--- src/rtl/vga_scan_timer.sv ---
// VGA scan timing generator: divides the system clock to the pixel rate, publishes the scan
// position for the colour stage and registers the blanked colour together with hsync/vsync.
module vga_scan_timer #(
   parameter int unsigned CLK_DIV   = 4,
   parameter int unsigned H_DISPLAY = 640,
   parameter int unsigned H_FRONT   = 16,
   parameter int unsigned H_SYNC    = 96,
   parameter int unsigned H_BACK    = 48,
   parameter int unsigned V_DISPLAY = 480,
   parameter int unsigned V_FRONT   = 10,
   parameter int unsigned V_SYNC    = 2,
   parameter int unsigned V_BACK    = 33,
   parameter int unsigned RGB_W     = 12
) (
   input  logic             clk,
   input  logic             rst,
   input  logic [RGB_W-1:0] rgb_in,
   output logic             pixel_tick,
   output logic [9:0]       pixel_x,
   output logic [9:0]       pixel_y,
   output logic             video_on,
   output logic             frame_start,
   output logic             hsync,
   output logic             vsync,
   output logic [RGB_W-1:0] rgb_out
);

   localparam int unsigned CNT_W    = 10;
   localparam int unsigned DIV_W    = (CLK_DIV > 1) ? $clog2(CLK_DIV) : 1;
   localparam int unsigned H_TOTAL  = H_DISPLAY + H_FRONT + H_SYNC + H_BACK;
   localparam int unsigned V_TOTAL  = V_DISPLAY + V_FRONT + V_SYNC + V_BACK;
   localparam int unsigned HS_START = H_DISPLAY + H_FRONT;
   localparam int unsigned HS_END   = HS_START + H_SYNC;
   localparam int unsigned VS_START = V_DISPLAY + V_FRONT;
   localparam int unsigned VS_END   = VS_START + V_SYNC;

   logic [DIV_W-1:0] div_q;
   logic             x_last_c;
   logic             y_last_c;
   logic             hs_n_c;
   logic             vs_n_c;

   // Position decodes taken from the current counters.
   always_comb begin
      x_last_c = (pixel_x == CNT_W'(H_TOTAL - 1));
      y_last_c = (pixel_y == CNT_W'(V_TOTAL - 1));
      hs_n_c   = !((pixel_x >= CNT_W'(HS_START)) && (pixel_x < CNT_W'(HS_END)));
      vs_n_c   = !((pixel_y >= CNT_W'(VS_START)) && (pixel_y < CNT_W'(VS_END)));
   end

   assign pixel_tick = (div_q == DIV_W'(CLK_DIV - 1));
   assign video_on   = (pixel_x < CNT_W'(H_DISPLAY)) && (pixel_y < CNT_W'(V_DISPLAY));

   // Counters and output stage all advance together on the last clk of each pixel period,
   // so sync and colour stay aligned one pixel behind the counters.
   always_ff @(posedge clk) begin
      if (rst) begin
         div_q       <= '0;
         pixel_x     <= '0;
         pixel_y     <= '0;
         frame_start <= 1'b0;
         hsync       <= 1'b1;
         vsync       <= 1'b1;
         rgb_out     <= '0;
      end else begin
         frame_start <= 1'b0;
         if (pixel_tick) begin
            div_q       <= '0;
            hsync       <= hs_n_c;
            vsync       <= vs_n_c;
            rgb_out     <= video_on ? rgb_in : '0;
            frame_start <= x_last_c && y_last_c;
            if (x_last_c) begin
               pixel_x <= '0;
               pixel_y <= y_last_c ? '0 : pixel_y + CNT_W'(1);
            end else begin
               pixel_x <= pixel_x + CNT_W'(1);
            end
         end else begin
            div_q <= div_q + DIV_W'(1);
         end
      end
   end

endmodule

--- config.mk ---
export PLATFORM = asap7
export DESIGN_NAME = vga_scan_timer
export DESIGN_NICKNAME = d
export VERILOG_FILES = /design/src/rtl/vga_scan_timer.sv
export SDC_FILE = /design/constraint.sdc
export NUM_CORES = 1
export LEC_CHECK = 0
export ABC_CLOCK_PERIOD_IN_PS = 540
export BUFFER_PORTS_ARGS = -buffer_cell BUFx2_ASAP7_75t_R
export CAP_MARGIN = 20
export CELL_PAD_IN_SITES_DETAIL_PLACEMENT = 1
export CELL_PAD_IN_SITES_GLOBAL_PLACEMENT = 2
export CORE_UTILIZATION = 36
export CORNER = TC
export DETAILED_ROUTE_END_ITERATION = 10
export HOLD_SLACK_MARGIN = 10.0
export PLACE_DENSITY = 0.84
export SLEW_MARGIN = 20
export SYNTH_ARGS = -nofsm -noshare
export SYNTH_HDL_FRONTEND = slang
export SYNTH_SLANG_ARGS = --single-unit
--- constraint.sdc ---
# times in ps, capacitances in fF
create_clock -name clk -period 540 [get_ports clk]
set_clock_uncertainty 15 [all_clocks]
set_input_delay 0 -clock clk [delete_from_list [all_inputs] [get_ports clk]]
set_output_delay 0 -clock clk [all_outputs]
set_load 1 [all_outputs]
--- asap7_excerpts/config.mk ---
# Some lines of asap7/config.mk
# The design's config.mk overrides what is set with ?=.
export DONT_USE_CELLS          = *x1p*_ASAP7* *xp*_ASAP7*
export DONT_USE_CELLS          += SDF* ICG*
export IO_PLACER_H             ?= M4
export IO_PLACER_V             ?= M5
export MIN_ROUTING_LAYER       ?= M2
export MIN_CLK_ROUTING_LAYER   ?= M4
export MAX_ROUTING_LAYER       ?= M7
--- asap7_excerpts/tech.lef ---
# Some lines of asap7/lef/asap7_tech_1x_201209.lef
LAYER M2
  TYPE ROUTING ;
  DIRECTION HORIZONTAL ;
  WIDTH 0.018 ;
  PITCH 0.045 0.036 ;
END M2
LAYER M3
  TYPE ROUTING ;
  DIRECTION VERTICAL ;
  PITCH 0.036 ;
  WIDTH 0.018 ;
END M3
LAYER M4
  TYPE ROUTING ;
  DIRECTION HORIZONTAL ;
  PITCH 0.048 ;
  WIDTH 0.024 ;
END M4
LAYER M5
  TYPE ROUTING ;
  DIRECTION VERTICAL ;
  PITCH 0.048 ;
  WIDTH 0.024 ;
END M5
LAYER M6
  TYPE ROUTING ;
  DIRECTION HORIZONTAL ;
  PITCH 0.064 ;
  WIDTH 0.032 ;
END M6
LAYER M7
  TYPE ROUTING ;
  DIRECTION VERTICAL ;
  PITCH 0.064 ;
  WIDTH 0.032 ;
  TYPE ROUTING ;
  DIRECTION VERTICAL ;
END M7
# Some lines of asap7/lef/asap7sc7p5t_28_R_1x_220121a.lef
SITE asap7sc7p5t
  CLASS CORE ;
  SIZE 0.054 BY 0.270 ;
END asap7sc7p5t
--- asap7_excerpts/setRC.tcl ---
# Some lines of asap7/setRC.tcl
# Resistance in kohm and capacitance in fF, per um of wire. Final timing uses extracted values instead.
set_layer_rc -layer M2 -resistance 4.62311E-02 -capacitance 1.84542E-01
set_layer_rc -layer M3 -resistance 3.63251E-02 -capacitance 1.53955E-01
set_layer_rc -layer M4 -resistance 2.03083E-02 -capacitance 1.89434E-01
set_layer_rc -layer M5 -resistance 1.93005E-02 -capacitance 1.71593E-01
set_layer_rc -layer M6 -resistance 1.18619E-02 -capacitance 1.76146E-01
set_layer_rc -layer M7 -resistance 1.25311E-02 -capacitance 1.47030E-01
set_wire_rc -signal -resistance 3.23151E-02 -capacitance 1.73323E-01
set_wire_rc -clock -resistance 5.13971E-02 -capacitance 1.44549E-01
--- asap7_excerpts/cells.lib ---
/* Excerpt of the cell library that the flow read, with its values unchanged. Cells: for some kinds
   of gate, the type with the most total area after synthesis (run 1). It also covers part of the
   worst setup path after synthesis (run 1). Some of that path's arcs have their delay table, in
   full. Units and nominal conditions, the same in each file, are given once. Everything else is
   left out. */
/* asap7/lib/NLDM/asap7sc7p5t_AO_RVT_TT_nldm_211120.lib.gz */
library (asap7sc7p5t_AO_RVT_TT_nldm_211120) {
  delay_model : table_lookup;
  capacitive_load_unit (1,ff);
  leakage_power_unit : "1pW";
  time_unit : "1ps";
  voltage_unit : "1V";
  input_threshold_pct_fall : 50;
  input_threshold_pct_rise : 50;
  nom_temperature : 25;
  nom_voltage : 0.7;
  output_threshold_pct_fall : 50;
  output_threshold_pct_rise : 50;
  slew_lower_threshold_pct_fall : 10;
  slew_lower_threshold_pct_rise : 10;
  slew_upper_threshold_pct_fall : 90;
  slew_upper_threshold_pct_rise : 90;
  operating_conditions (PVT_0P7V_25C) {
    process : 1;
    temperature : 25;
    voltage : 0.7;
  }
  cell (AO32x1_ASAP7_75t_R) {
    area : 0.11664;
    leakage_power () {
      value : 118.948;
    }
    pin (Y) {
      direction : output;
      function : "(A1 * A2 * A3) + (B1 * B2)";
    }
    pin (A1) {
      direction : input;
      capacitance : 0.502399;
    }
    pin (A2) {
      direction : input;
      capacitance : 0.416872;
    }
    pin (A3) {
      direction : input;
      capacitance : 0.465327;
    }
    pin (B1) {
      direction : input;
      capacitance : 0.443051;
    }
    pin (B2) {
      direction : input;
      capacitance : 0.401133;
    }
  }
}
/* asap7/lib/NLDM/asap7sc7p5t_INVBUF_RVT_TT_nldm_220122.lib.gz */
library (asap7sc7p5t_INVBUF_RVT_TT_nldm_211120) {
  cell (INVx1_ASAP7_75t_R) {
    area : 0.04374;
    leakage_power () {
      value : 51.1588;
    }
    pin (Y) {
      direction : output;
      function : "!A";
    }
    pin (A) {
      direction : input;
      capacitance : 0.619928;
    }
  }
}
/* asap7/lib/NLDM/asap7sc7p5t_OA_RVT_TT_nldm_211120.lib.gz */
library (asap7sc7p5t_OA_RVT_TT_nldm_211120) {
  lu_table_template (delay_template_7x7_x1) {
    variable_1 : input_net_transition;
    variable_2 : total_output_net_capacitance;
  }
  cell (OAI21x1_ASAP7_75t_R) {
    area : 0.11664;
    pin (Y) {
      direction : output;
      function : "(!A1 * !A2) + (!B)";
      timing () {
        related_pin : "A1";
        timing_sense : negative_unate;
        timing_type : combinational;
        cell_rise (delay_template_7x7_x1) {
          index_1 ("5, 10, 20, 40, 80, 160, 320");
          index_2 ("0.72, 1.44, 2.88, 5.76, 11.52, 23.04, 46.08");
          values ( \
            "10.3316, 13.1814, 18.8372, 30.0249, 52.3277, 96.8692, 185.869", \
            "11.8486, 14.727, 20.4185, 31.5702, 53.9106, 98.4307, 187.404", \
            "14.9952, 18.023, 23.7343, 34.8714, 57.1136, 101.681, 190.586", \
            "19.4931, 23.4895, 30.292, 41.7025, 63.7443, 108.134, 197.146", \
            "25.6414, 30.8957, 39.9554, 54.438, 77.4349, 121.961, 210.727", \
            "34.0132, 41.0289, 53.0984, 72.1754, 102.44, 149.52, 238.686", \
            "46.4748, 55.475, 71.1027, 96.6761, 136.315, 198.535, 293.891" \
          );
        }
      }
    }
    pin (A1) {
      direction : input;
      capacitance : 1.1124;
    }
    pin (A2) {
      direction : input;
      capacitance : 0.952497;
    }
    pin (B) {
      direction : input;
      capacitance : 1.25069;
    }
  }
}
/* asap7/lib/NLDM/asap7sc7p5t_SEQ_RVT_TT_nldm_220123.lib */
library (asap7sc7p5t_SEQ_RVT_TT_nldm_220123) {
  lu_table_template (delay_template_7x7) {
    variable_1 : input_net_transition;
    variable_2 : total_output_net_capacitance;
  }
  cell (DFFHQNx1_ASAP7_75t_R) {
    area : 0.2916;
    leakage_power () {
      value : 229.737;
    }
    pin (QN) {
      direction : output;
      function : "IQN";
      timing () {
        related_pin : "CLK";
        timing_sense : non_unate;
        timing_type : rising_edge;
        cell_fall (delay_template_7x7) {
          index_1 ("5, 10, 20, 40, 80, 160, 320");
          index_2 ("0.72, 1.44, 2.88, 5.76, 11.52, 23.04, 46.08");
          values ( \
            "45.3965, 50.6291, 58.9449, 71.3712, 92.0028, 130.155, 205.035", \
            "47.1353, 52.3665, 60.6831, 73.1098, 93.7363, 131.906, 206.78", \
            "50.4067, 55.6394, 63.9543, 76.3841, 97.0178, 135.181, 210.049", \
            "56.0443, 61.2689, 69.5821, 82.014, 102.663, 140.816, 215.688", \
            "63.7522, 69.0054, 77.3232, 89.7627, 110.403, 148.556, 223.446", \
            "74.2208, 79.4393, 87.7537, 100.194, 120.85, 159.017, 233.905", \
            "88.24, 93.4425, 101.744, 114.199, 134.848, 173.039, 247.907" \
          );
        }
      }
    }
    pin (CLK) {
      direction : input;
      capacitance : 0.474736;
    }
    pin (D) {
      direction : input;
      capacitance : 0.558822;
    }
    ff (IQN,IQNN) {
      clocked_on : "CLK";
      next_state : "!D";
    }
  }
}
/* asap7/lib/NLDM/asap7sc7p5t_SIMPLE_RVT_TT_nldm_211120.lib.gz */
library (asap7sc7p5t_SIMPLE_RVT_TT_nldm_211120) {
  lu_table_template (delay_template_7x7_x1) {
    variable_1 : input_net_transition;
    variable_2 : total_output_net_capacitance;
  }
  cell (OR5x1_ASAP7_75t_R) {
    area : 0.11664;
    pin (Y) {
      direction : output;
      function : "(A) + (B) + (C) + (D) + (E)";
      timing () {
        related_pin : "E";
        timing_sense : positive_unate;
        timing_type : combinational;
        cell_fall (delay_template_7x7_x1) {
          index_1 ("5, 10, 20, 40, 80, 160, 320");
          index_2 ("0.72, 1.44, 2.88, 5.76, 11.52, 23.04, 46.08");
          values ( \
            "45.4282, 49.9858, 57.2298, 69.0952, 89.6148, 127.793, 202.651", \
            "46.5301, 51.051, 58.3369, 70.1981, 90.7104, 128.885, 203.747", \
            "48.4148, 52.9409, 60.2208, 72.0801, 92.6114, 130.787, 205.631", \
            "51.6454, 56.1852, 63.4548, 75.3126, 95.836, 134.026, 208.878", \
            "56.4926, 61.1164, 68.4875, 80.4544, 101.062, 139.182, 214.048", \
            "62.7173, 67.5539, 75.1443, 87.3886, 108.389, 146.953, 221.826", \
            "71.0968, 76.2651, 84.3625, 97.1768, 118.579, 157.382, 232.573" \
          );
        }
      }
    }
    pin (A) {
      direction : input;
      capacitance : 0.516661;
    }
    pin (B) {
      direction : input;
      capacitance : 0.469667;
    }
    pin (C) {
      direction : input;
      capacitance : 0.468006;
    }
    pin (D) {
      direction : input;
      capacitance : 0.468636;
    }
    pin (E) {
      direction : input;
      capacitance : 0.505944;
    }
  }
}
After elaboration in Yosys (flattened, before gate mapping)
Index checks and enable logic that the tools add are counted.
{"block": "word_totals", "ff_bits": 37, "in_bits": 14, "elab_cells": 32}
{"block": "classes", "n_addsub": 3, "order_cmp": 6, "n_eq_ne": 3, "mux": 3, "bitwise_logic": 1, "reduce_logical": 9}
{"cell": "$add 10x1->10 const B", "n": 2}
{"cell": "$eq 10x10->1 const B", "n": 2}
{"cell": "$lt 10x10->1 const B", "n": 2}
{"cell": "$lt 10x9->1 const B", "n": 2}
{"cell": "$mux 10", "n": 2}
{"cell": "$mux 12", "n": 1}
{"cell": "$ge 10x10->1 const B", "n": 1}
{"cell": "$ge 10x9->1 const B", "n": 1}
{"cell": "$logic_and 1x1->1", "n": 4}
{"cell": "$reduce_or 2->1", "n": 2}
{"cell": "$add 2x1->2 const B", "n": 1}
{"cell": "$eq 2x2->1 const B", "n": 1}
{"cell": "$logic_not 1->1", "n": 2}
{"cell": "$reduce_and 2->1", "n": 1}
{"cell": "$not 1->1", "n": 1}

Depth between registers and ports, before layout
Gate-level depths: netlist (run 1).
{"block": "logic_depth", "word_depth": 3, "depth_mapped": 6, "depth_no_buf": 4}

Least setup slack after synthesis (run 1)
Ideal clock, no wire load.
{"block": "synth_timing", "kind": "reg2reg", "start": "reg pixel_x[3]", "end": "reg pixel_y[9]", "setup_time_ps": 20.1, "t_arrival_ps": 251.3, "path_slack_ps": 253.6, "path_stages_with_launch": 7, "path_cell_list": "DFFHQNx1 BUFx6f OR5x1 OR5x1 BUFx6f OAI21x1 AND3x2"}
{"block": "synth_via", "elab_chain_cells": 2}
{"item": "start, declared", "line_no": "19", "rtl": "output logic [9:0] pixel_x,"}
{"item": "start signal, assigned", "line_no": "77", "rtl": "pixel_x <= pixel_x + CNT_W'(1);"}
{"item": "$eq 10x10->1", "line_no": "45", "rtl": "x_last_c = (pixel_x == CNT_W'(H_TOTAL - 1));"}
{"item": "$reduce_and 2->1 (no source line)"}
{"item": "end signal, assigned", "line_no": "75", "rtl": "pixel_y <= y_last_c ? '0 : pixel_y + CNT_W'(1);"}
{"item": "end, declared", "line_no": "20", "rtl": "output logic [9:0] pixel_y,"}
No other way between the ends.
A chain may end at the register's enable or synchronous reset.

Worst setup path after layout (run 1)
{"block": "layout_timing", "start": "reg pixel_x[3]", "end": "reg pixel_y[8]"}
The elaborated chain is that of the path after synthesis.

The excerpt's cells in the synthesized netlist (run 1)
{"cell_type": "DFFHQNx1", "n": 37, "area_um2": 10.789}
{"cell_type": "INVx1", "n": 38, "area_um2": 1.662}
{"cell_type": "AO32x1", "n": 12, "area_um2": 1.400}
{"cell_type": "OR5x1", "n": 7, "area_um2": 0.816}
{"cell_type": "OAI21x1", "n": 4, "area_um2": 0.467}
{"cell_type": "types not in the excerpt (23)", "n": 105, "area_um2": 10.775}
{"cell_type": "all cells", "n": 203, "area_um2": 25.909}

Worst setup path after synthesis (run 1), arc by arc
Ideal clock, no wire load.
{"block": "synth_path_start", "kind": "reg2reg", "launch_clock_arrival_ps": 0.0}
{"cell_type": "DFFHQNx1", "pins": "CLK->QN", "edges": "rise->fall", "input_transition_ps": 0.0, "fanout": 1, "load_cap_fF": 1.20, "cell_delay_ps": 47.2}
{"cell_type": "BUFx6f", "pins": "A->Y", "edges": "fall->fall", "input_transition_ps": 22.9, "fanout": 8, "load_cap_fF": 5.53, "cell_delay_ps": 24.2}
{"cell_type": "OR5x1", "pins": "D->Y", "edges": "fall->fall", "input_transition_ps": 11.3, "fanout": 3, "load_cap_fF": 2.04, "cell_delay_ps": 53.6}
{"cell_type": "OR5x1", "pins": "E->Y", "edges": "fall->fall", "input_transition_ps": 25.9, "fanout": 2, "load_cap_fF": 2.08, "cell_delay_ps": 57.2}
{"cell_type": "BUFx6f", "pins": "A->Y", "edges": "fall->fall", "input_transition_ps": 26.1, "fanout": 10, "load_cap_fF": 9.81, "cell_delay_ps": 28.0}
{"cell_type": "OAI21x1", "pins": "A1->Y", "edges": "fall->rise", "input_transition_ps": 16.2, "fanout": 1, "load_cap_fF": 0.58, "cell_delay_ps": 13.2}
{"cell_type": "AND3x2", "pins": "C->Y", "edges": "rise->rise", "input_transition_ps": 15.6, "fanout": 1, "load_cap_fF": 0.56, "cell_delay_ps": 27.9}
{"block": "synth_path_end", "t_arrival_ps": 251.3, "required_ps": 504.9, "path_slack_ps": 253.6}

==> flow_summary.json, run 1 <==
{
  "result_of_the_run": "complete, no violations",
  "ctsLongestPathBuffers": 2,
  "cp_data_required_time_ps": 570,
  "timing.final.hold_violations": 0,
  "worst_setup_path_start_kind": "register",
  "num_vias": 2351,
  "cts.repair.resized": 0,
  "synth.top_cells.by_area": "DFFHQNx1_ASAP7_75t_R (42%), INVx1_ASAP7_75t_R (6.4%), AO32x1_ASAP7_75t_R (5.4%)",
  "synth_top_area_share_pct": 41.6,
  "num_antenna_cells": 0,
  "initialDrtViolationCount": 27,
  "floorplan.initialDensity_pct": 36.7,
  "routed_wirelength_um": 723,
  "yosysWarningCount": 1,
  "max_cap_viol_count": 0,
  "fp.coreArea_um2": 70.5,
  "ys_dominant_reg_cell": "DFFHQNx1_ASAP7_75t_R",
  "cpPeakStageDelay_ps": 95,
  "max_freq_mhz": 2900,
  "synth_area_per_cell_um2": 0.128,
  "route.detailed.wl_per_inst_um": 1.93,
  "finalNonFillerCells": 374,
  "ys_seq_area_share_pct": 41.6,
  "post_dp_hpwl_um": 424,
  "via_count_of_the_first_global_routing_pass": 2343,
  "synthArstFlopShare_pct": 0,
  "dr.pass1.iters": 6,
  "postRouteAntennaNets": 0,
  "portBuffers": 50,
  "cts_inserted_buffers": 5,
  "number_of_clock_sinks": 37,
  "ys_seq_elements": 37,
  "clk_pin_slew_ps": 38,
  "tritoncts": "done",
  "die_span_x_um": 10.5,
  "min-delay-start": "rgb_in[6]",
  "power.leakage_nw": 33.4,
  "final-max-slew-violation-count": 0,
  "crit_path_cell_trace": "OR5x1, OR5x1, OA31x2, NOR3x1, BUFx2",
  "critPathTopFamily": "simple AND/OR/NAND/NOR gates",
  "layout-area-overhead-vs-synth_pct": 37.5,
  "gp_congestion": 0.549,
  "cp_slowest_cell": "OR5x1_ASAP7_75t_R",
  "floorplan.rows": 31,
  "worstSetupPathType": "reg -> reg",
  "worstPathMaxFanout": 11,
  "first_pass_grt_wire_length_mm": 1.13,
  "netlist_area_um2": 25.9,
  "worst-slew-pin-transition_ps": 187,
  "cp-end-kind": "register",
  "wl_m4_um": 55,
  "final_layout_size_suffix_gt1_share_pct": 47.8,
  "fin_nets": 325,
  "synth.net_count": 217,
  "synth_most_common_cell": "INVx1_ASAP7_75t_R",
  "detailroute.wirelength.m3_um": 378,
  "totalNegativeSetupSlack_ps": 0,
  "sequential_cell_area_um2": 10.8,
  "synth_commonest_cells": "INVx1_ASAP7_75t_R (38), DFFHQNx1_ASAP7_75t_R (37), AO32x1_ASAP7_75t_R (12)",
  "holdCritPathClass": "in -> reg",
  "fin_crit_sh_pct": 63.8,
  "htree_levels": 2,
  "worst_r2r_startpoint": "pixel_x[3]$_SDFFE_PP0P_",
  "fill_cells": 533,
  "power-per-cell-area_mw_per_mm2": 4220,
  "io-pin-count": 51,
  "cp-startpoint": "pixel_x[3]$_SDFFE_PP0P_",
  "maximum_vdd_ir_drop_v": 0.00135,
  "grt_start_max_net_pins": 29,
  "cp.arrival_ps": 374,
  "report.final.setup_viol": 0,
  "wl_m2_um": 257,
  "remaining_drc_errors": 0,
  "vias_per_cell": 6.29,
  "final_critical_period_ps": 345,
  "placed_cells": 303,
  "multiInputGateArea_um2": 12.3,
  "most_frequent_cell_on_the_critical_path": "OR5x1_ASAP7_75t_R",
  "synth_cell_type_count": 28,
  "slew_headroom_pct": 41.6,
  "syn-instance-count": 203,
  "gr-usage-all-layers_pct": 8.17,
  "worstPathBufferInverterCount": 1,
  "die_h_um": 10.5,
  "cts_root_buf": "BUFx2_ASAP7_75t_R",
  "grt_overflow_total": 0,
  "post-synth-top-area-cell": "DFFHQNx1_ASAP7_75t_R",
  "clk-insertion-delay-late_ps": 56,
  "floorplan.die_area_um2": 110,
  "grt_setup_unrepaired": "false"
}
path summary, 6_finish.rpt:
kind | end | slack [ps] | depth (start not counted)
setup / recovery | pixel_y[8]$_SDFFE_PP0P_ | 195 | 5
hold reg to reg | hsync$_SDFFE_PP1P_ | 54 | 2
setup reg to reg | pixel_y[8]$_SDFFE_PP0P_ | 195 | 5
hold / removal | rgb_out[6]$_SDFFE_PP0P_ | 14 | 6
report_power, final:
group / internal (W) / total (W) / switching, W / leakage (nW)
logic: 0.00000945 / 0.0000161 / 0.00000660 / 24.4
registers: 0.0000824 / 0.0000835 / 0.00000102 / 8.11
clock network: 0.0000196 / 0.0000509 / 0.0000312 / 0.904
total: 0.000112 / 0.000150 / 0.0000389 / 33.4
worst min-delay path, stage by stage:
cell and delay [ps]:
BUFx2_ASAP7_75t_R 15, BUFx2_ASAP7_75t_R 17, BUFx2_ASAP7_75t_R 17, BUFx2_ASAP7_75t_R 17, AO32x1_ASAP7_75t_R 19, BUFx2_ASAP7_75t_R 18
metrics by stage:
step	instance area [um^2]	utilization (%)	hold WS [ps]	total power (W)	setup WS, ps
floorplan	25.9	-	-8.05	0.0000927	254
global placement	30.3	42.9	8.92	0.0000957	219
detailed placement	30.3	42.9	9.01	0.0000958	215
CTS	35.6	50.5	10.9	0.000150	196
global route	35.6	50.5	11.3	0.000154	187
finish	35.6	50.5	14.4	0.000150	195
registers in the layout (all words and copies together) (netlist names):
name         cells
rgb_out         12
hsync            1
div_q            2
pixel_x         10
vsync            1
pixel_y         10
frame_start      1
logic make-up (layout without fill, tap and decap cells):
logic type             after synthesis  after routing  share of synthesized area, %
AO/OA/AOI/OAI                       35             35                          16.2
XOR/XNOR                             3              3                          1.86
AND/OR/NAND/NOR                     77             77                          29.4
buffers and inverters               51            160                          10.9
flip-flops                          37             37                          41.6
routing by layer:
metal | global-route usage [%] | share of wire (%)
M7 | 0 | 0
M6 | 0 | 0
M5 | 2.79 | 4.3
M4 | 2.20 | 7.6
M3 | 17.9 | 52
M2 | 16.5 | 36
layout make-up:
| class | count | area share (%) |
|---|---|---|
| multi-input cells | 115 | 34.5 |
| flip-flops and latches | 37 | 30.3 |
| repair buffers | 113 | 23.1 |
| well taps | 62 | 5.08 |
| inverters | 39 | 4.83 |
| clock buffers | 6 | 1.60 |
| clock inverters | 2 | 0.573 |
placed cells by master, fill, tap and decap left out, drive strengths merged:
| cell type | n |
|---|---|
| AND4 | 3 |
| BUF | 119 |
| AOI21 | 1 |
| INV | 41 |
| NOR2 | 10 |
| NOR3 | 5 |
| OAI21 | 4 |
| XNOR2 | 2 |
| NAND2 | 7 |
| AND2 | 5 |
| AND5 | 3 |
| XOR2 | 1 |
| AO32 | 12 |
| AO21 | 9 |
| NAND3 | 1 |
| OA21 | 3 |
| DFFHQN | 37 |
| OR5 | 7 |
| OR4 | 6 |
| OA31 | 4 |
| OA211 | 2 |
| OR3 | 9 |
| AND3 | 13 |
| OR2 | 8 |
timing repair:
action / in CTS / in global routing
setup buffers: 0 / 0
endpoints found under the hold margin: 21 / 0
hold buffers: 63 / 0
Note: power is estimated with default switching activity, not from simulation.
==> run 2, diff against run 1 <==
--- a/config.mk
+++ b/config.mk
@@ -5,16 +5,16 @@
 export SDC_FILE = /design/constraint.sdc
 export NUM_CORES = 1
 export LEC_CHECK = 0
-export ABC_CLOCK_PERIOD_IN_PS = 540
+export ABC_CLOCK_PERIOD_IN_PS = 310
 export BUFFER_PORTS_ARGS = -buffer_cell BUFx2_ASAP7_75t_R
 export CAP_MARGIN = 20
 export CELL_PAD_IN_SITES_DETAIL_PLACEMENT = 1
 export CELL_PAD_IN_SITES_GLOBAL_PLACEMENT = 2
-export CORE_UTILIZATION = 36
+export CORE_UTILIZATION = 30
 export CORNER = TC
 export DETAILED_ROUTE_END_ITERATION = 10
 export HOLD_SLACK_MARGIN = 10.0
-export PLACE_DENSITY = 0.84
+export PLACE_DENSITY = 0.75
 export SLEW_MARGIN = 20
 export SYNTH_ARGS = -nofsm -noshare
 export SYNTH_HDL_FRONTEND = slang
==> constraint.sdc (replaced) <==
# times in ps, capacitances in fF
create_clock -name clk -period 310 [get_ports clk]
set_clock_uncertainty 15 [all_clocks]
set_input_delay 0 -clock clk [delete_from_list [all_inputs] [get_ports clk]]
set_output_delay 0 -clock clk [all_outputs]
set_load 1 [all_outputs]
==> run 2 against run 1 <==
Register-to-register slack got worse by 190 ps. Combinational power increased by 62%. Die area increased by 16%. Flip-flop and latch count unchanged. Sequential power increased by 74%. Cell area decreased by 0.37%. Worst hold slack improved by 1.2 ps. Core utilization decreased by 8.7 points. Global-route usage decreased by 1.5 points. Critical path type unchanged. Largest cell class unchanged. Largest power group unchanged.
==> flow_summary.json, run 2 (synthesized netlist as in run 1, its figures left out) <==
{
  "result_of_the_run": "complete, no violations",
  "ctsLongestPathBuffers": 2,
  "wl_m2_um": 256,
  "die_h_um": 11.3,
  "slew_headroom_pct": 75.1,
  "p_comb_share_pct": 10.8,
  "final_critical_period_ps": 300,
  "fp.coreArea_um2": 84.8,
  "vias_per_cell": 5.90,
  "fin_crit_sh_pct": 96.8,
  "power_switching_w": 0.0000574,
  "fin_nets": 322,
  "registers.top_by_ff_count": "rgb_out",
  "power.leakage_nw": 33.7,
  "cts_root_buf": "BUFx2_ASAP7_75t_R",
  "final-max-slew-violation-count": 0,
  "clk_pin_slew_ps": 32,
  "max_cap_viol_count": 0,
  "io-pin-count": 51,
  "initialDrtViolationCount": 23,
  "maximum_vdd_ir_drop_v": 0.00178,
  "wl_m4_um": 34,
  "holdCritPathClass": "in -> reg",
  "cp.arrival_ps": 328,
  "cts.repair.resized": 0,
  "grt_overflow_total": 0,
  "htree_levels": 2,
  "power.share.switching_pct": 23.7,
  "cp_data_required_time_ps": 338,
  "route.detailed.wl_per_inst_um": 1.77,
  "totalNegativeSetupSlack_ps": 0,
  "gr-usage-all-layers_pct": 6.71,
  "cp.depth": 6,
  "sequentialPowerShare_pct": 60.0,
  "floorplan.rows": 34,
  "worst_setup_path_start_kind": "register",
  "worstSetupPathType": "reg -> reg",
  "postRouteAntennaNets": 0,
  "worst-slew-pin-transition_ps": 79.7,
  "detailroute.wirelength.m3_um": 332,
  "power.internal_w": 0.000185,
  "hold_depth": 6,
  "post_dp_hpwl_um": 448,
  "layout-area-overhead-vs-synth_pct": 37.0,
  "floorplan.initialDensity_pct": 30.6,
  "floorplan.die_area_um2": 128,
  "tritoncts": "done",
  "reg.largest.list": "rgb_out: 12 flops, pixel_x: 10 flops, pixel_y: 10 flops",
  "die_span_x_um": 11.3,
  "fill_cells": 597,
  "cell_depth_of_the_worst_flop_to_flop_path": 6,
  "via_count_of_the_first_global_routing_pass": 2294,
  "power-per-cell-area_mw_per_mm2": 6830,
  "gp_congestion": 0.531,
  "grt_setup_unrepaired": "false",
  "layout_common_cells": "BUFx2_ASAP7_75t_R (111), INVx1_ASAP7_75t_R (38), DFFHQNx1_ASAP7_75t_R (37)",
  "critPathTopFamily": "simple AND/OR/NAND/NOR gates",
  "first_pass_grt_wire_length_mm": 1.06,
  "cts_inserted_buffers": 5,
  "worstPathMaxFanout": 11,
  "largest_register_ff_count": 12,
  "grt_start_max_net_pins": 22,
  "num_vias": 2225,
  "report.final.setup_viol": 0,
  "timing.final.hold_violations": 0,
  "worstPathBufferInverterCount": 2,
  "clk-insertion-delay-late_ps": 53,
  "remaining_drc_errors": 0,
  "post-place-ws_ps": 27.3,
  "cp-end-kind": "register",
  "portBuffers": 50,
  "routed_wirelength_um": 668,
  "crit_path_cell_trace": "OR5x1, OR5x1, BUFx3, OA31x2, NOR3x1, BUFx2",
  "dr.pass1.iters": 2,
  "number_of_clock_sinks": 37,
  "cp_slowest_cell": "DFFHQNx1_ASAP7_75t_R",
  "final_critical_path_setup_slack_ps": 9.89,
  "pwr-share-clk_pct": 29.2,
  "num_antenna_cells": 0,
  "max_freq_mhz": 3330,
  "final_layout_size_suffix_gt1_share_pct": 47.2,
  "cpPeakStageDelay_ps": 70,
  "layout.cells.most_common": "BUFx2_ASAP7_75t_R",
  "most_frequent_cell_on_the_critical_path": "OR5x1_ASAP7_75t_R"
}
[run 2: worst paths after layout]
path / start / endpoint / slack [ps]
setup / recovery: pixel_x[1]$_SDFFE_PP0P_ / pixel_y[8]$_SDFFE_PP0P_ / 10
hold / removal: rgb_in[2] / rgb_out[2]$_SDFFE_PP0P_ / 16
setup reg to reg: pixel_x[1]$_SDFFE_PP0P_ / pixel_y[8]$_SDFFE_PP0P_ / 10
hold reg to reg: hsync$_SDFFE_PP1P_ / hsync$_SDFFE_PP1P_ / 54
[run 2: repair_timing]
item | CTS | global route
hold buffers | 53 | 0
endpoints found under the hold margin | 23 | 0
setup buffers | 0 | 0
[run 2: metrics by stage]
stage / std cells / hold slack (ps) / area [um^2] / util (%) / power, W
floorplan: 203 / -8.05 / 25.9 / - / 0.000161
global placement: 316 / 8.60 / 31.0 / 36.6 / 0.000167
detailed placement: 316 / 9.04 / 31.0 / 36.6 / 0.000168
CTS: 377 / 13.0 / 35.5 / 41.9 / 0.000244
global route: 377 / 15.1 / 35.5 / 41.9 / 0.000249
finish: 377 / 15.6 / 35.5 / 41.9 / 0.000242
[run 2: worst reg2reg max path: stages (launching register included)]
cell	delay [ps]
DFFHQNx1_ASAP7_75t_R	70
OR5x1_ASAP7_75t_R	56
OR5x1_ASAP7_75t_R	50
BUFx3_ASAP7_75t_R	32
OA31x2_ASAP7_75t_R	33
NOR3x1_ASAP7_75t_R	14
BUFx2_ASAP7_75t_R	21
[run 2: power by group through the flow]
stage	clock (W)	sequential, W	combinational, W
after detailed placement	0	0.000152	0.0000157
after floorplan	0	0.000152	0.00000981
after global placement	0	0.000152	0.0000156
final	0.0000709	0.000145	0.0000261
after global routing	0.0000755	0.000146	0.0000275
after CTS	0.0000726	0.000145	0.0000256
[run 2: final cells by class]
type                    count  area, um^2  area share, %
multi-input cells         115        12.3           34.6
clock buffers               8       0.583           1.64
repair buffers            110        8.12           22.9
inverters                  39        1.72           4.85
well taps                  68        1.98           5.59
flip-flops and latches     37        10.8           30.4
[run 2: metal layers]
layer  GRT usage [%]  vias up  share of wire [%]
M7                 0        -                  0
M3              14.2      106                 50
M4              1.74       42                5.1
M5              3.38        0                6.7
M2              13.3     1169                 38
M1                 -      908                  -
M6                 0        0                  0
==> run 3, diff against run 2 <==
--- a/config.mk
+++ b/config.mk
@@ -8,13 +8,13 @@
 export ABC_CLOCK_PERIOD_IN_PS = 310
 export BUFFER_PORTS_ARGS = -buffer_cell BUFx2_ASAP7_75t_R
 export CAP_MARGIN = 20
-export CELL_PAD_IN_SITES_DETAIL_PLACEMENT = 1
-export CELL_PAD_IN_SITES_GLOBAL_PLACEMENT = 2
-export CORE_UTILIZATION = 30
+export CELL_PAD_IN_SITES_DETAIL_PLACEMENT = 0
+export CELL_PAD_IN_SITES_GLOBAL_PLACEMENT = 1
+export CORE_UTILIZATION = 37
 export CORNER = TC
 export DETAILED_ROUTE_END_ITERATION = 10
 export HOLD_SLACK_MARGIN = 10.0
-export PLACE_DENSITY = 0.75
+export PLACE_DENSITY = 0.76
 export SLEW_MARGIN = 20
 export SYNTH_ARGS = -nofsm -noshare
 export SYNTH_HDL_FRONTEND = slang
==> run 3 against run 2 <==
Critical path depth is the same. Largest power group unchanged. Non-clock buffer count increased by 14. Total power up 20%.
==> flow_summary.json, run 3 (synthesized netlist as in run 1, its figures left out) <==
{
  "dr.pass1.iters": 3,
  "post_dp_hpwl_um": 388,
  "tritoncts": "done",
  "htree_levels": 2,
  "final_critical_period_ps": 300,
  "layout_common_cells": "BUFx2_ASAP7_75t_R (120), INVx1_ASAP7_75t_R (38), DFFHQNx1_ASAP7_75t_R (37)",
  "gr-usage-all-layers_pct": 6.94,
  "grt_setup_unrepaired": "false",
  "worstSetupPathType": "reg -> reg",
  "routed_wirelength_um": 599,
  "max_freq_mhz": 3330,
  "gp_congestion": 0.518,
  "cts_root_buf": "BUFx2_ASAP7_75t_R",
  "power.leakage_nw": 35.9,
  "fill_cells": 385,
  "hold_depth": 6,
  "totalNegativeSetupSlack_ps": 0,
  "floorplan.die_area_um2": 107,
  "timing.final.hold_violations": 0,
  "first_pass_grt_wire_length_um": 976,
  "utilization_pct": 54.7,
  "layout-area-overhead-vs-synth_pct": 42.2,
  "worst-slew-pin-transition_ps": 76.1,
  "dpl_cell_area_um2": 30.8,
  "cpPeakStageDelay_ps": 71,
  "fin_nets": 336,
  "maximum_vdd_ir_drop_v": 0.00271,
  "num_vias": 2220,
  "route.detailed.wl_per_inst_um": 1.56,
  "vias_per_cell": 5.80,
  "ctsLongestPathBuffers": 2,
  "slew_headroom_pct": 76.2,
  "floorplan.initialDensity_pct": 38.5,
  "reg.largest.list": "rgb_out: 12 flops, pixel_x: 10 flops, pixel_y: 10 flops",
  "most_frequent_cell_on_the_critical_path": "OR5x1_ASAP7_75t_R",
  "floorplan.rows": 30,
  "final_layout_size_suffix_gt1_share_pct": 49.5,
  "cts.repair.resized": 0,
  "cts_inserted_buffers": 5,
  "result_of_the_run": "complete, no violations",
  "cp_data_required_time_ps": 339,
  "largest_register_ff_count": 12,
  "crit_path_cell_trace": "OR5x1, OR5x1, BUFx3, OA31x2, NOR3x1, BUFx2",
  "finalNonFillerCells": 383,
  "grt_overflow_total": 0,
  "grt_start_max_net_pins": 24,
  "remaining_drc_errors": 0,
  "holdCritPathClass": "in -> reg",
  "fp.coreArea_um2": 67.4,
  "design_area_um2": 36.8,
  "final-max-slew-violation-count": 0,
  "initialDrtViolationCount": 46,
  "die_span_x_um": 10.4,
  "number_of_clock_sinks": 37,
  "fin_crit_sh_pct": 96.9,
  "registers.top_by_ff_count": "rgb_out",
  "portBuffers": 50,
  "layout.cells.most_common": "BUFx2_ASAP7_75t_R",
  "cp.arrival_ps": 330,
  "die_h_um": 10.4,
  "cp_slowest_cell": "DFFHQNx1_ASAP7_75t_R",
  "cell_depth_of_the_worst_flop_to_flop_path": 6,
  "power-per-cell-area_mw_per_mm2": 7890,
  "clk_pin_slew_ps": 38,
  "postRouteAntennaNets": 0,
  "report.final.setup_viol": 0,
  "clk-insertion-delay-late_ps": 55,
  "io-pin-count": 51,
  "via_count_of_the_first_global_routing_pass": 2217,
  "cp-end-kind": "register",
  "max_cap_viol_count": 0,
  "worstPathMaxFanout": 11,
  "num_antenna_cells": 0,
  "placed_cells": 308,
  "worst_setup_path_start_kind": "register"
}
==> run 3: worst max-delay path, delay by kind of cell, from the launching register on <==
family          cells  cell delay [ps]
compound gates      1               31
buf+inv             2               53
simple gates        3              118
flops               1               71
==> run 3: final cells by class <==
cell class	instances	area [um^2]	area share [%]
Multi-Input combinational cell	115	12.3	33.4
Sequential cell	37	10.8	29.3
Timing Repair Buffer	124	9.17	24.9
Tap cell	60	1.75	4.75
Inverter	39	1.72	4.67
Clock buffer	7	1.01	2.73
Clock inverter	1	0.117	0.317
==> run 3: path summary, 6_finish.rpt <==
path / startpoint / to / slack (ps)
setup / recovery: pixel_x[0]$_SDFFE_PP0P_ / pixel_y[6]$_SDFFE_PP0P_ / 10
hold / removal: rst / pixel_y[7]$_SDFFE_PP0P_ / 19
setup reg to reg: pixel_x[0]$_SDFFE_PP0P_ / pixel_y[6]$_SDFFE_PP0P_ / 10
hold reg to reg: hsync$_SDFFE_PP1P_ / hsync$_SDFFE_PP1P_ / 53
==> run 3: per-layer routing <==
| metal | wire length [um] | vias to the layer above | GRT usage (%) | share of wire [%] |
|---|---|---|---|---|
| M1 | - | 936 | - | - |
| M2 | 244 | 1147 | 15.0 | 41 |
| M3 | 290 | 104 | 13.8 | 48 |
| M4 | 39 | 33 | 2.45 | 6.5 |
| M5 | 23 | 0 | 2.51 | 3.8 |
| M6 | 0 | 0 | 0 | 0 |
| M7 | 0 | - | 0 | 0 |
==> run 3: power breakdown <==
part,leakage [nW],internal (W),switching (W)
Combinational,26.3,0.0000172,0.0000109
Clock,1.52,0.0000641,0.0000533
Sequential,8.11,0.000144,0.00000161
==> run 3: through the flow <==
step	hold slack, ps	power, W	setup WS, ps
CTS	20.1	0.000292	6.92
finish	18.6	0.000291	9.67
global placement	8.53	0.000167	28.9
detailed placement	8.78	0.000167	27.3
floorplan	-8.05	0.000161	23.6
global route	22.4	0.000297	0.122
==> run 3: timing repair <==
action	in CTS	in global routing
hold buffers	65	0
setup buffers	0	2
setup endpoints to repair	0	1
endpoints found under the hold margin	22	0
